### config.mk
export PLATFORM = asap7
export DESIGN_NAME = display_capture_8x8
export DESIGN_NICKNAME = d
export VERILOG_FILES = /design/src/rtl/display_capture_8x8.sv
export SDC_FILE = /design/constraint.sdc
export NUM_CORES = 1
export LEC_CHECK = 0
export BUFFER_PORTS_ARGS = -buffer_cell BUFx2_ASAP7_75t_R
export CORE_MARGIN = 1
export CORE_UTILIZATION = 50
export CORNER = WC
export CTS_BUF_LIST = BUFx16f_ASAP7_75t_R
export CTS_CLUSTER_SIZE = 10
export DETAILED_ROUTE_END_ITERATION = 10
export GPL_ROUTABILITY_DRIVEN = 0
export MAX_ROUTING_LAYER = M5
export PLACE_DENSITY = 0.69
export SETUP_SLACK_MARGIN = 10.0
export SYNTH_ARGS = -nofsm -noshare
export SYNTH_HDL_FRONTEND = slang
export SYNTH_SLANG_ARGS = --single-unit
### constraint.sdc
# times in ps, capacitances in fF
create_clock -name clk -period 843 [get_ports clk]
set_clock_uncertainty 10 [all_clocks]
set_input_delay 126.45 -clock clk [delete_from_list [all_inputs] [get_ports clk]]
set_output_delay 126.45 -clock clk [all_outputs]
set_load 3 [all_outputs]
### src/rtl/display_capture_8x8.sv
// rtl/display_capture_8x8.sv - receive-side capture of the 8x8 RGB display shift-register interface
module display_capture_8x8 #(
  parameter int BITS_PER_COL = 24,
  parameter bit INVERT_DATA  = 1'b0,
  parameter int SYNC_STAGES  = 2
) (
  input  logic        clk,
  input  logic        rst_n,
  input  logic        sr_reset_n,
  input  logic        oe_n,
  input  logic        sh_cp,
  input  logic        st_cp,
  input  logic        ds,
  input  logic [7:0]  col_sel,
  input  logic [2:0]  rd_col,
  output logic [7:0]  rd_red,
  output logic [7:0]  rd_green,
  output logic [7:0]  rd_blue,
  output logic        col_valid,
  output logic [2:0]  col_idx,
  output logic        frame_done,
  output logic [15:0] frame_cnt,
  output logic        bitcnt_err,
  output logic        colsel_err,
  output logic        blank_seen
);

  localparam int          NPIN     = 13;
  localparam logic [4:0]  FULL_CNT = 5'(BITS_PER_COL);

  logic [NPIN-1:0]         pin_raw;
  logic [NPIN-1:0]         sync_q [SYNC_STAGES];
  logic [NPIN-1:0]         pin_s;
  logic                    prev_sh, prev_st;
  logic                    sh_rise, st_rise;
  logic                    srr_s, oe_s, ds_s;
  logic [7:0]              sel_s;
  logic [BITS_PER_COL-1:0] shreg;
  logic [4:0]              shcnt;
  logic [7:0]              mask;
  logic [BITS_PER_COL-1:0] mem [8];
  logic                    onehot;
  logic [2:0]              k;
  logic [7:0]              mask_set;

  assign pin_raw = {col_sel, ds, st_cp, sh_cp, oe_n, sr_reset_n};
  assign pin_s   = sync_q[SYNC_STAGES-1];
  assign srr_s   = pin_s[0];
  assign oe_s    = pin_s[1];
  assign ds_s    = pin_s[4];
  assign sel_s   = pin_s[12:5];
  assign sh_rise = pin_s[2] & ~prev_sh;
  assign st_rise = pin_s[3] & ~prev_st;

  // ds and col_sel travel through the same chain as the clocks so they stay aligned with their edges
  always_ff @(posedge clk or negedge rst_n) begin
    if (!rst_n) begin
      for (int i = 0; i < SYNC_STAGES; i++) sync_q[i] <= '0;
      prev_sh <= 1'b0;
      prev_st <= 1'b0;
    end else begin
      sync_q[0] <= pin_raw;
      for (int i = 1; i < SYNC_STAGES; i++) sync_q[i] <= sync_q[i-1];
      prev_sh <= pin_s[2];
      prev_st <= pin_s[3];
    end
  end

  always_comb begin
    onehot = (sel_s != 8'd0) && ((sel_s & (sel_s - 8'd1)) == 8'd0);
    k = 3'd0;
    for (int i = 0; i < 8; i++) begin
      if (sel_s[i]) k = i[2:0];
    end
    mask_set = mask | (8'd1 << k);
  end

  always_ff @(posedge clk or negedge rst_n) begin
    if (!rst_n) begin
      for (int i = 0; i < 8; i++) mem[i] <= '0;
      shreg      <= '0;
      shcnt      <= 5'd0;
      mask       <= 8'd0;
      rd_red     <= 8'd0;
      rd_green   <= 8'd0;
      rd_blue    <= 8'd0;
      col_valid  <= 1'b0;
      col_idx    <= 3'd0;
      frame_done <= 1'b0;
      frame_cnt  <= 16'd0;
      bitcnt_err <= 1'b0;
      colsel_err <= 1'b0;
      blank_seen <= 1'b0;
    end else begin
      col_valid  <= 1'b0;
      frame_done <= 1'b0;
      rd_red     <= mem[rd_col][BITS_PER_COL-1  -: 8];
      rd_green   <= mem[rd_col][BITS_PER_COL-9  -: 8];
      rd_blue    <= mem[rd_col][BITS_PER_COL-17 -: 8];

      if (!srr_s) begin
        shreg <= '0;
        shcnt <= 5'd0;
      end else if (sh_rise) begin
        shreg <= {shreg[BITS_PER_COL-2:0], ds_s ^ INVERT_DATA};
        shcnt <= (shcnt == 5'd31) ? 5'd31 : shcnt + 5'd1;
      end

      // Store uses the pre-shift word; a coincident shift leaves one bit already counted
      if (st_rise) begin
        shcnt <= (srr_s && sh_rise) ? 5'd1 : 5'd0;
        if (shcnt != FULL_CNT) bitcnt_err <= 1'b1;
        if (oe_s) blank_seen <= 1'b1;
        if (!onehot) begin
          colsel_err <= 1'b1;
        end else begin
          mem[k]    <= shreg;
          col_valid <= 1'b1;
          col_idx   <= k;
          if (mask_set == 8'hFF) begin
            frame_done <= 1'b1;
            frame_cnt  <= frame_cnt + 16'd1;
            mask       <= 8'd0;
          end else begin
            mask <= mask_set;
          end
        end
      end
    end
  end

endmodule

# ---- Yosys cells after proc, flatten, opt, wreduce, memory -nomap -nowiden
# Index checks and enable logic that the tools add are counted.
dict set report totals {
  register_bits 305
  in_bits 18
  out_inout_bits 48
  word_cells 82
}
dict set report op_classes {
  addsub 3
  n_lt_le_gt_ge 3
  eq_ne 5
  n_shift 1
  n_mux 26
  bitwise 9
  reduce_logical 10
}
# operator count
set ops {}
lappend ops {{bitwise mux 192 bit} 1}
lappend ops {{two-way mux 24 bit} 5}
lappend ops {{binary-select mux 24 bit (select 3 bit)} 1}
lappend ops {{demux 24 bit (select 3 bit)} 1}
lappend ops {{two-way mux 5 bit} 4}
lappend ops {{two-way mux 3 bit} 6}
lappend ops {{adder 16 x 1 -> 16 bit (second input constant)} 1}
lappend ops {{AND 8 bit} 1}
lappend ops {{equality test 8 bit (second input constant)} 1}
lappend ops {{greater-or-equal comparator 4 bit (second input constant)} 2}
lappend ops {{zero test 8 bit} 1}
lappend ops {{two-way mux 8 bit} 1}
lappend ops {{NOT 3 -> 4 bit} 2}
lappend ops {{OR 8 bit} 1}
lappend ops {{AND reduction 2 bit} 4}
lappend ops {{nonzero test 8 bit} 1}
lappend ops {{left shift 1 x 3 -> 8 bit (first input constant)} 1}
lappend ops {{subtractor 8 x 1 -> 8 bit (second input constant)} 1}
lappend ops {{two-way mux 1 bit} 7}
lappend ops {{adder 5 x 1 -> 5 bit (second input constant)} 1}
lappend ops {{equality test 5 bit (second input constant)} 1}
lappend ops {{!= test 5 bit (second input constant)} 1}
lappend ops {{less-than comparator 4 x 1 -> 1 bit (second input constant)} 1}
lappend ops {{logical AND 1 bit} 3}
lappend ops {{other kinds (5)} 8}

# ---- Depth between registers and ports, before layout
# Gate-level depths: netlist of the first run.
dict set report logic_depth {
  ltp_word 13
  ltp_mapped 12
  mapped_depth_nobuf 7
}

# ---- Worst setup path before layout of the first run
# No wires, ideal clock.
dict set report synth_timing {
  kind {register to register}
  from {register sync_q (netlist bit pin_s[8])}
  to {register mem[100] in the netlist's numbering}
  setup_time_ps 15.0
  arrival_time_ps 534.7
  required_time_ps 818.0
  slack_ps 283.3
  stages_incl_launch_ff 12
  path_buffers 4
  period_less_slack_ps 559.7
  path_cell_list {DFFASRHQNx1 -> BUFx6f -> AND4x2 -> INVx2 -> OR5x1 -> BUFx6f -> AO211x2 -> BUFx12f -> INVx8 -> AND5x2 -> BUFx12f -> AOI21x1}
}
dict set report synth_between {
  elab_chain_cells 11
  elab_cells_between_ends 18
  classes_between {add/sub: 1; order compare: 2; mux: 8; bitwise: 2; reduce/logical: 5}
}
# element line
set synth_rtl {}
lappend synth_rtl {{start, declared} 32} ;# logic [NPIN-1:0] sync_q [SYNC_STAGES];
lappend synth_rtl {{two-way mux 3 bit (5 in a row)} 73} ;# if (sel_s[i]) k = i[2:0];
lappend synth_rtl {{NOT 3 -> 4 bit (implied by the code)} 117} ;# mem[k] <= shreg;
lappend synth_rtl {{greater-or-equal comparator 4 bit (implied by the code) or less-than comparator 4 x 1 -> 1 bit (tied branches)} 117}
lappend synth_rtl {{logical AND 1 bit (implied by the code)} 117}
lappend synth_rtl {{two-way mux 24 bit (implied by the code)} 117}
lappend synth_rtl {{demux 24 bit (select 3 bit)} 117}
lappend synth_rtl {{bitwise mux 192 bit} 117}
lappend synth_rtl {{end signal, assigned by index} 117}
lappend synth_rtl {{end, declared} 41} ;# logic [BITS_PER_COL-1:0] mem [8];
# Several ways; a longest one is shown, not always the timed one.
# A chain may end at the register's enable or synchronous reset.

# ---- Worst setup path in the final report of the first run
dict set report layout_timing {
  from {register sync_q (netlist bit pin_s[8])}
  to {register mem[86] in the netlist's numbering}
}
# Same word-level chain as after synthesis.

==> results of run 1 <==
[critical path, stage by stage (launching register included)]
cell and delay, ps:
DFFASRHQNx1 132, MAJx2 60, AO22x1 43, AOI21x1 69, AO211x2 81, BUFx3 92, NOR2x1 42, BUFx2 100
AOI21x1 35
[cell families after synthesis]
logic type                 Yosys count
xor gates and xnor gates            15
buffers and inverters              276
and+or+nand+nor                    351
other                                1
AOI/OAI and AO/OA                  457
DFF                                305
adders and majority gates            1
[worst paths after layout]
kind / end / cells after the start / slack, ps
worst min-delay path: sync_q[18]$_DFF_PN0_ / 1 / 18
max in group asynchronous: rd_red[7]$_DFF_PN0_ / 2 / 536
min in group asynchronous: sync_q[13]$_DFF_PN0_ / 1 / 29
worst max-delay path: mem[86]$_DFFE_PN0P_ / 8 / 122
worst max register to register: mem[86]$_DFFE_PN0P_ / 8 / 122
worst min register to register: pin_s[10]$_DFF_PN0_ / 1 / 50
[layout make-up]
cell class              count  area [µm²]  share of cell area, %
clock buffers              37        11.9                   4.82
clock inverters             1      0.0875                 0.0355
inverters                 157        7.00                   2.84
multi-input cells         824        87.2                   35.4
flip-flops and latches    305         116                   46.9
well taps                 154        4.49                   1.82
tie cells                 305        13.3                   5.41
repair buffers             86        6.72                   2.73
[metrics by stage]
| step | setup slack, ps | hold WS, ps | utilization [%] | power, mW |
|---|---|---|---|---|
| 4_1_cts | 127 | 11.4 | 56.6 | 0.684 |
| 3_5_place_dp | 134 | 57.6 | 53.8 | 0.318 |
| 5_1_grt | 97.1 | 12.3 | 56.6 | 0.702 |
| 2_1_floorplan | 283 | 57.2 | - | 0.301 |
| 6_report | 122 | 18.2 | 56.6 | 0.681 |
| 3_3_place_gp | 141 | 57.4 | 53.8 | 0.317 |
[registers in the layout, indices dropped and copies added (netlist names)]
signal / count
col_valid: 1
prev_st: 1
frame_cnt: 16
prev_sh: 1
frame_done: 1
rd_blue: 8
rd_red: 8
col_idx: 3
rd_green: 8
mask: 8
blank_seen: 1
colsel_err: 1
sync_q: 13
shcnt: 5
shreg: 24
mem: 192
bitcnt_err: 1
pin_s: 13
[synthesized netlist by cell type, types with 9 or more instances]
| cell | instances |
|---|---|
| NAND2x1 | 80 |
| INVx1 | 155 |
| AO21x1 | 32 |
| OAI22x1 | 27 |
| BUFx2 | 95 |
| DFFASRHQNx1 | 305 |
| OR3x1 | 42 |
| BUFx3 | 9 |
| XNOR2x2 | 15 |
| OR4x1 | 14 |
| AND2x2 | 131 |
| OA211x2 | 74 |
| AND3x1 | 34 |
| OA21x2 | 80 |
| OR2x2 | 26 |
| OAI21x1 | 30 |
| AOI21x1 | 204 |
[routing by layer]
layer	track usage (%)	up-vias	wire length, µm	part of all wire [%]
M1	-	4967	-	-
M2	25.9	8110	1700	38
M3	21.3	810	2270	51
M4	2.06	81	441	9.8
M5	1.61	0	80	1.8
M6	-	0	0	0
M7	-	-	0	0
[report_power, final]
| group | leakage (nW) | total (mW) | internal (mW) | switching (mW) |
|---|---|---|---|---|
| Combinational | 1670 | 0.0764 | 0.0306 | 0.0441 |
| Sequential | 596 | 0.239 | 0.228 | 0.0102 |
| Clock | 263 | 0.366 | 0.234 | 0.131 |
| Total | 2530 | 0.681 | 0.493 | 0.185 |
==> flow_metrics.py, run 1 <==
metrics = {
    "outcome": {
        "outcome": "finished clean",
    },
    "logic_synthesis": {
        "syn_inst": 1406,
        "synth_top_area_share_pct": 52.5,
        "ys_types": 38,
        "yosysSeqAreaShare_pct": 52.5,
        "synth_area_um2": 220,
        "synth-xor-area-share_pct": 1.09,
        "synthArstFlopShare_pct": 100,
        "synth_compound_area_share_pct": 24.0,
        "synthAdderAreaFrac_pct": 0.0596,
        "synthTopCellsByArea": "DFFASRHQNx1, AOI21x1, AND2x2, OA211x2, OA21x2",
        "avgSynthCellArea_um2": 0.157,
        "synth-simple-area-share_pct": 14.5,
        "yosys_warnings": 1,
        "synth_seq_cells": 305,
        "synth_flop_cell": "DFFASRHQNx1",
        "synth_top_area_cell": "DFFASRHQNx1",
        "synth_comb_area_leader": "compound AO/OA/AOI/OAI gates",
    },
    "power": {
        "vdd_drop_max_v": 0.00155,
        "power_density_nw_per_um2": 2760,
        "p_leak_nw": 2530,
    },
    "clocking": {
        "h-tree-depth": 2,
        "cts_resized": 0,
        "insertion_delay_ps": 100,
        "postCtsSetupBuffers": 0,
        "clockRootBuffer": "BUFx16f",
        "cts_tree": "built",
        "numCtsBuffers": 36,
        "cts_buffer_depth": 3,
        "holdBufCountCts": 0,
        "clock-sinks": 305,
        "path_clk_slew_ps": 15,
    },
    "hold_path": {
        "worstHoldStart": "col_sel[0]",
        "hp-class": "in2reg",
    },
    "floorplanning": {
        "initial_core_util_pct": 50.6,
        "core_um2": 436,
        "dieArea_um2": 528,
        "io-pin-count": 66,
        "die_h_um": 23.0,
        "die_x_um": 23.0,
        "rows": 77,
    },
    "sta": {
        "max_clock_freq_mhz": 1390,
        "finalCritPeriodShare_pct": 85.6,
        "slew_headroom_pct": 14.2,
        "fin_crit_ps": 721,
        "rsz0062_at_grt": "no",
        "setup_tns_ps": 0,
        "final_max_slew_viol_count": 0,
        "finalSetupViolations": 0,
        "worst_pin_slew_ps": 275,
        "hold_viol": 0,
    },
    "final_layout": {
        "n_fill_cell": 2224,
        "syn_to_final_growth_pct": 11.9,
        "drive_above_1_share_pct": 27.2,
        "postLayoutCellArea_um2": 246,
        "diodes": 0,
        "mostFrequentLayoutCells": "DFFASRHQNx1, TIEHIx1, AOI21x1, INVx1, AND2x2",
        "nets": 1733,
        "layoutNonFillerInstCount": 1869,
    },
    "setup_path": {
        "r2r-start": "pin_s[8]$_DFF_PN0_",
        "required_ps": 891,
        "worstSetupPathType": "reg2reg",
        "end_kind": "flop",
        "worstPathMaxFanout": 35,
        "crit_path_start_kind": "flop",
        "crit_path_start": "pin_s[8]$_DFF_PN0_",
        "crit_arrival_ps": 769,
    },
    "global_route": {
        "grt_pass1_wl_um": 7000,
        "grt_max_degree": 93,
        "grt-ovfl-total": 0,
        "grt_use_total_pct": 13.5,
        "grt_pass1_vias": 12480,
    },
    "routing": {
        "first_pass_iters": 4,
        "num_vias": 13968,
        "drt_iter0_drc": 385,
        "drc": 0,
        "vias_per_cell": 7.47,
        "totalWireLength_um": 4490,
        "postRouteAntennaNets": 0,
        "wire_per_inst_um": 2.40,
    },
    "job": {
        "drv_cap": 0,
    },
    "placement": {
        "hpwl_um": 2690,
        "dpl_cell_area_um2": 234,
        "placedCellCount": 1831,
        "port_buffers": 65,
    },
}
Power figures use the tool's default switching activity.
==> inputs of run 2 (changes only) <==
PLACE_DENSITY = 0.71   (was 0.69)
clock period = 600 ps   (was 843 ps; I/O delays follow)
==> flow_metrics.py, run 2 (same netlist as run 1, synthesis figures left out) <==
metrics = {
    "outcome": {
        "outcome": "finished clean",
    },
    "power": {
        "p_leak_nw": 2630,
        "vdd_drop_max_v": 0.00188,
        "power_density_nw_per_um2": 3870,
    },
    "clocking": {
        "h-tree-depth": 2,
        "path_clk_slew_ps": 14,
        "clock-sinks": 305,
        "insertion_delay_ps": 104,
        "numCtsBuffers": 36,
        "cts_tree": "built",
        "cts_buffer_depth": 3,
        "clockRootBuffer": "BUFx16f",
    },
    "hold_path": {
        "min_to": "sync_q[20]$_DFF_PN0_",
        "worstHoldStart": "col_sel[2]",
        "hp-class": "in2reg",
        "min_path_cells": 2,
    },
    "setup_path": {
        "r2r-start": "pin_s[9]$_DFF_PN0_",
        "r2r-end": "mem[42]$_DFFE_PN0P_",
        "required_ps": 650,
        "crit_buf_inv": 2,
        "crit_chain": "AND4x2 -> INVx2 -> OR5x1 -> BUFx2 -> AO211x2 -> AND2x2 -> AOI21x1",
        "end_kind": "flop",
        "worstSetupPathType": "reg2reg",
        "crit_arrival_ps": 626,
        "crit_family": "simple AND/OR/NAND/NOR gates",
        "crit_path_start_kind": "flop",
        "worstRegToRegCells": 7,
        "slowest_stage": "OR5x1",
        "path_depth": 7,
        "rrSetupSlack_ps": 24,
        "worstPathMaxFanout": 25,
        "critPathMaxStageDelay_ps": 99,
    },
    "final_layout": {
        "multi_input_area_um2": 87.3,
        "diodes": 0,
        "largest_reg_flops": 192,
        "postLayoutCellArea_um2": 251,
        "nets": 1773,
        "mostFrequentLayoutCells": "DFFASRHQNx1, TIEHIx1, AOI21x1, INVx1, AND2x2",
        "largestRegisters": "mem: 192 flops, shreg: 24 flops, frame_cnt: 16 flops",
        "regMostFlops": "mem",
        "syn_to_final_growth_pct": 13.8,
        "n_fill_cell": 2160,
        "regArea_um2": 116,
        "drive_above_1_share_pct": 28.9,
    },
    "sta": {
        "fin_crit_ps": 576,
        "setup_ws_ps": 23.8,
        "finalSetupViolations": 0,
        "setup_tns_ps": 0,
        "max_clock_freq_mhz": 1740,
        "hold_viol": 0,
        "final_max_slew_viol_count": 0,
        "slew_headroom_pct": 18.1,
        "finalCritPeriodShare_pct": 96.0,
        "worst_pin_slew_ps": 262,
        "rsz0062_at_grt": "yes",
    },
    "placement": {
        "dpl_cell_area_um2": 237,
        "port_buffers": 65,
        "dp_slack_ps": 10.8,
        "hpwl_um": 2810,
    },
    "floorplanning": {
        "die_h_um": 23.0,
        "core_um2": 436,
        "io-pin-count": 66,
        "dieArea_um2": 528,
        "initial_core_util_pct": 50.6,
        "rows": 77,
        "die_x_um": 23.0,
    },
    "global_route": {
        "grt_pass1_wl_um": 7220,
        "grt-ovfl-total": 0,
        "grt_pass1_vias": 12973,
        "grt_use_total_pct": 14.0,
        "grt_max_degree": 84,
    },
    "routing": {
        "num_vias": 14198,
        "totalWireLength_um": 4670,
        "vias_per_cell": 7.43,
        "wl_m4_um": 523,
        "route.m3.wl_um": 2380,
        "drc": 0,
        "m2_length_um": 1680,
        "postRouteAntennaNets": 0,
        "first_pass_iters": 4,
        "wire_per_inst_um": 2.45,
        "drt_iter0_drc": 410,
        "highest_layer": "M5",
    },
    "job": {
        "drv_cap": 0,
    },
}
run 2: changes by cell type in the layout (fill, tap and decap cells not counted), sizes merged:
| cell | before | now |
|---|---|---|
| INV | 158 | 161 |
| BUF | 123 | 162 |
run 2: how the worst max path moves through the flow:
stage	to	start
2_1_floorplan	mem[100]$_DFFE_PN0P_	pin_s[8]$_DFF_PN0_
3_3_place_gp	mem[77]$_DFFE_PN0P_	pin_s[8]$_DFF_PN0_
3_5_place_dp	mem[89]$_DFFE_PN0P_	pin_s[8]$_DFF_PN0_
6_report	mem[42]$_DFFE_PN0P_	pin_s[9]$_DFF_PN0_
5_1_grt	mem[35]$_DFFE_PN0P_	pin_s[9]$_DFF_PN0_
4_1_cts	mem[8]$_DFFE_PN0P_	pin_s[8]$_DFF_PN0_
run 2: worst reg2reg max path, stage by stage, from the launching register on:
cell	delay [ps]
DFFASRHQNx1	89
AND4x2	71
INVx2	17
OR5x1	99
BUFx2	57
AO211x2	96
AND2x2	78
AOI21x1	19
run 2: where the power goes:
group | total (mW) | leakage (nW) | internal, mW | switching, mW
Sequential | 0.334 | 596 | 0.320 | 0.0135
Combinational | 0.112 | 1760 | 0.0455 | 0.0645
Clock | 0.524 | 269 | 0.332 | 0.192
run 2: per-layer routing:
metal | GRT usage, % | up-vias
M7 | - | -
M4 | 2.46 | 104
M3 | 22.0 | 938
M2 | 26.1 | 8107
M1 | - | 5049
M6 | - | 0
M5 | 2.03 | 0
run 2: repair_timing:
item                                   4_1_cts  5_1_grt
hold buffers                                13        1
setup buffers                                0        2
resized for setup                            1        3
cloned                                       0        1
endpoints found under the hold margin       13        2
pin swaps                                    0        3
setup endpoints to repair                   21      136
run 2: stage by stage:
step,hold WS (ps),instances,util [%],power [mW]
finish,6.22,1911,57.5,0.970
global route,0.597,1911,57.5,0.998
CTS,0.0759,1907,57.4,0.972
detailed placement,57.8,1854,54.4,0.449
global placement,57.6,1854,54.4,0.447
floorplan,51.8,1710,-,0.423
run 2: final cells by class:
cell class / instances / area share, %
tie cells: 305 / 5.32
clock inverters: 3 / 0.151
multi-input cells: 824 / 34.8
inverters: 157 / 2.79
repair buffers: 125 / 4.21
well taps: 154 / 1.79
repair inverters: 1 / 0.0349
flip-flops and latches: 305 / 46.1
clock buffers: 37 / 4.74
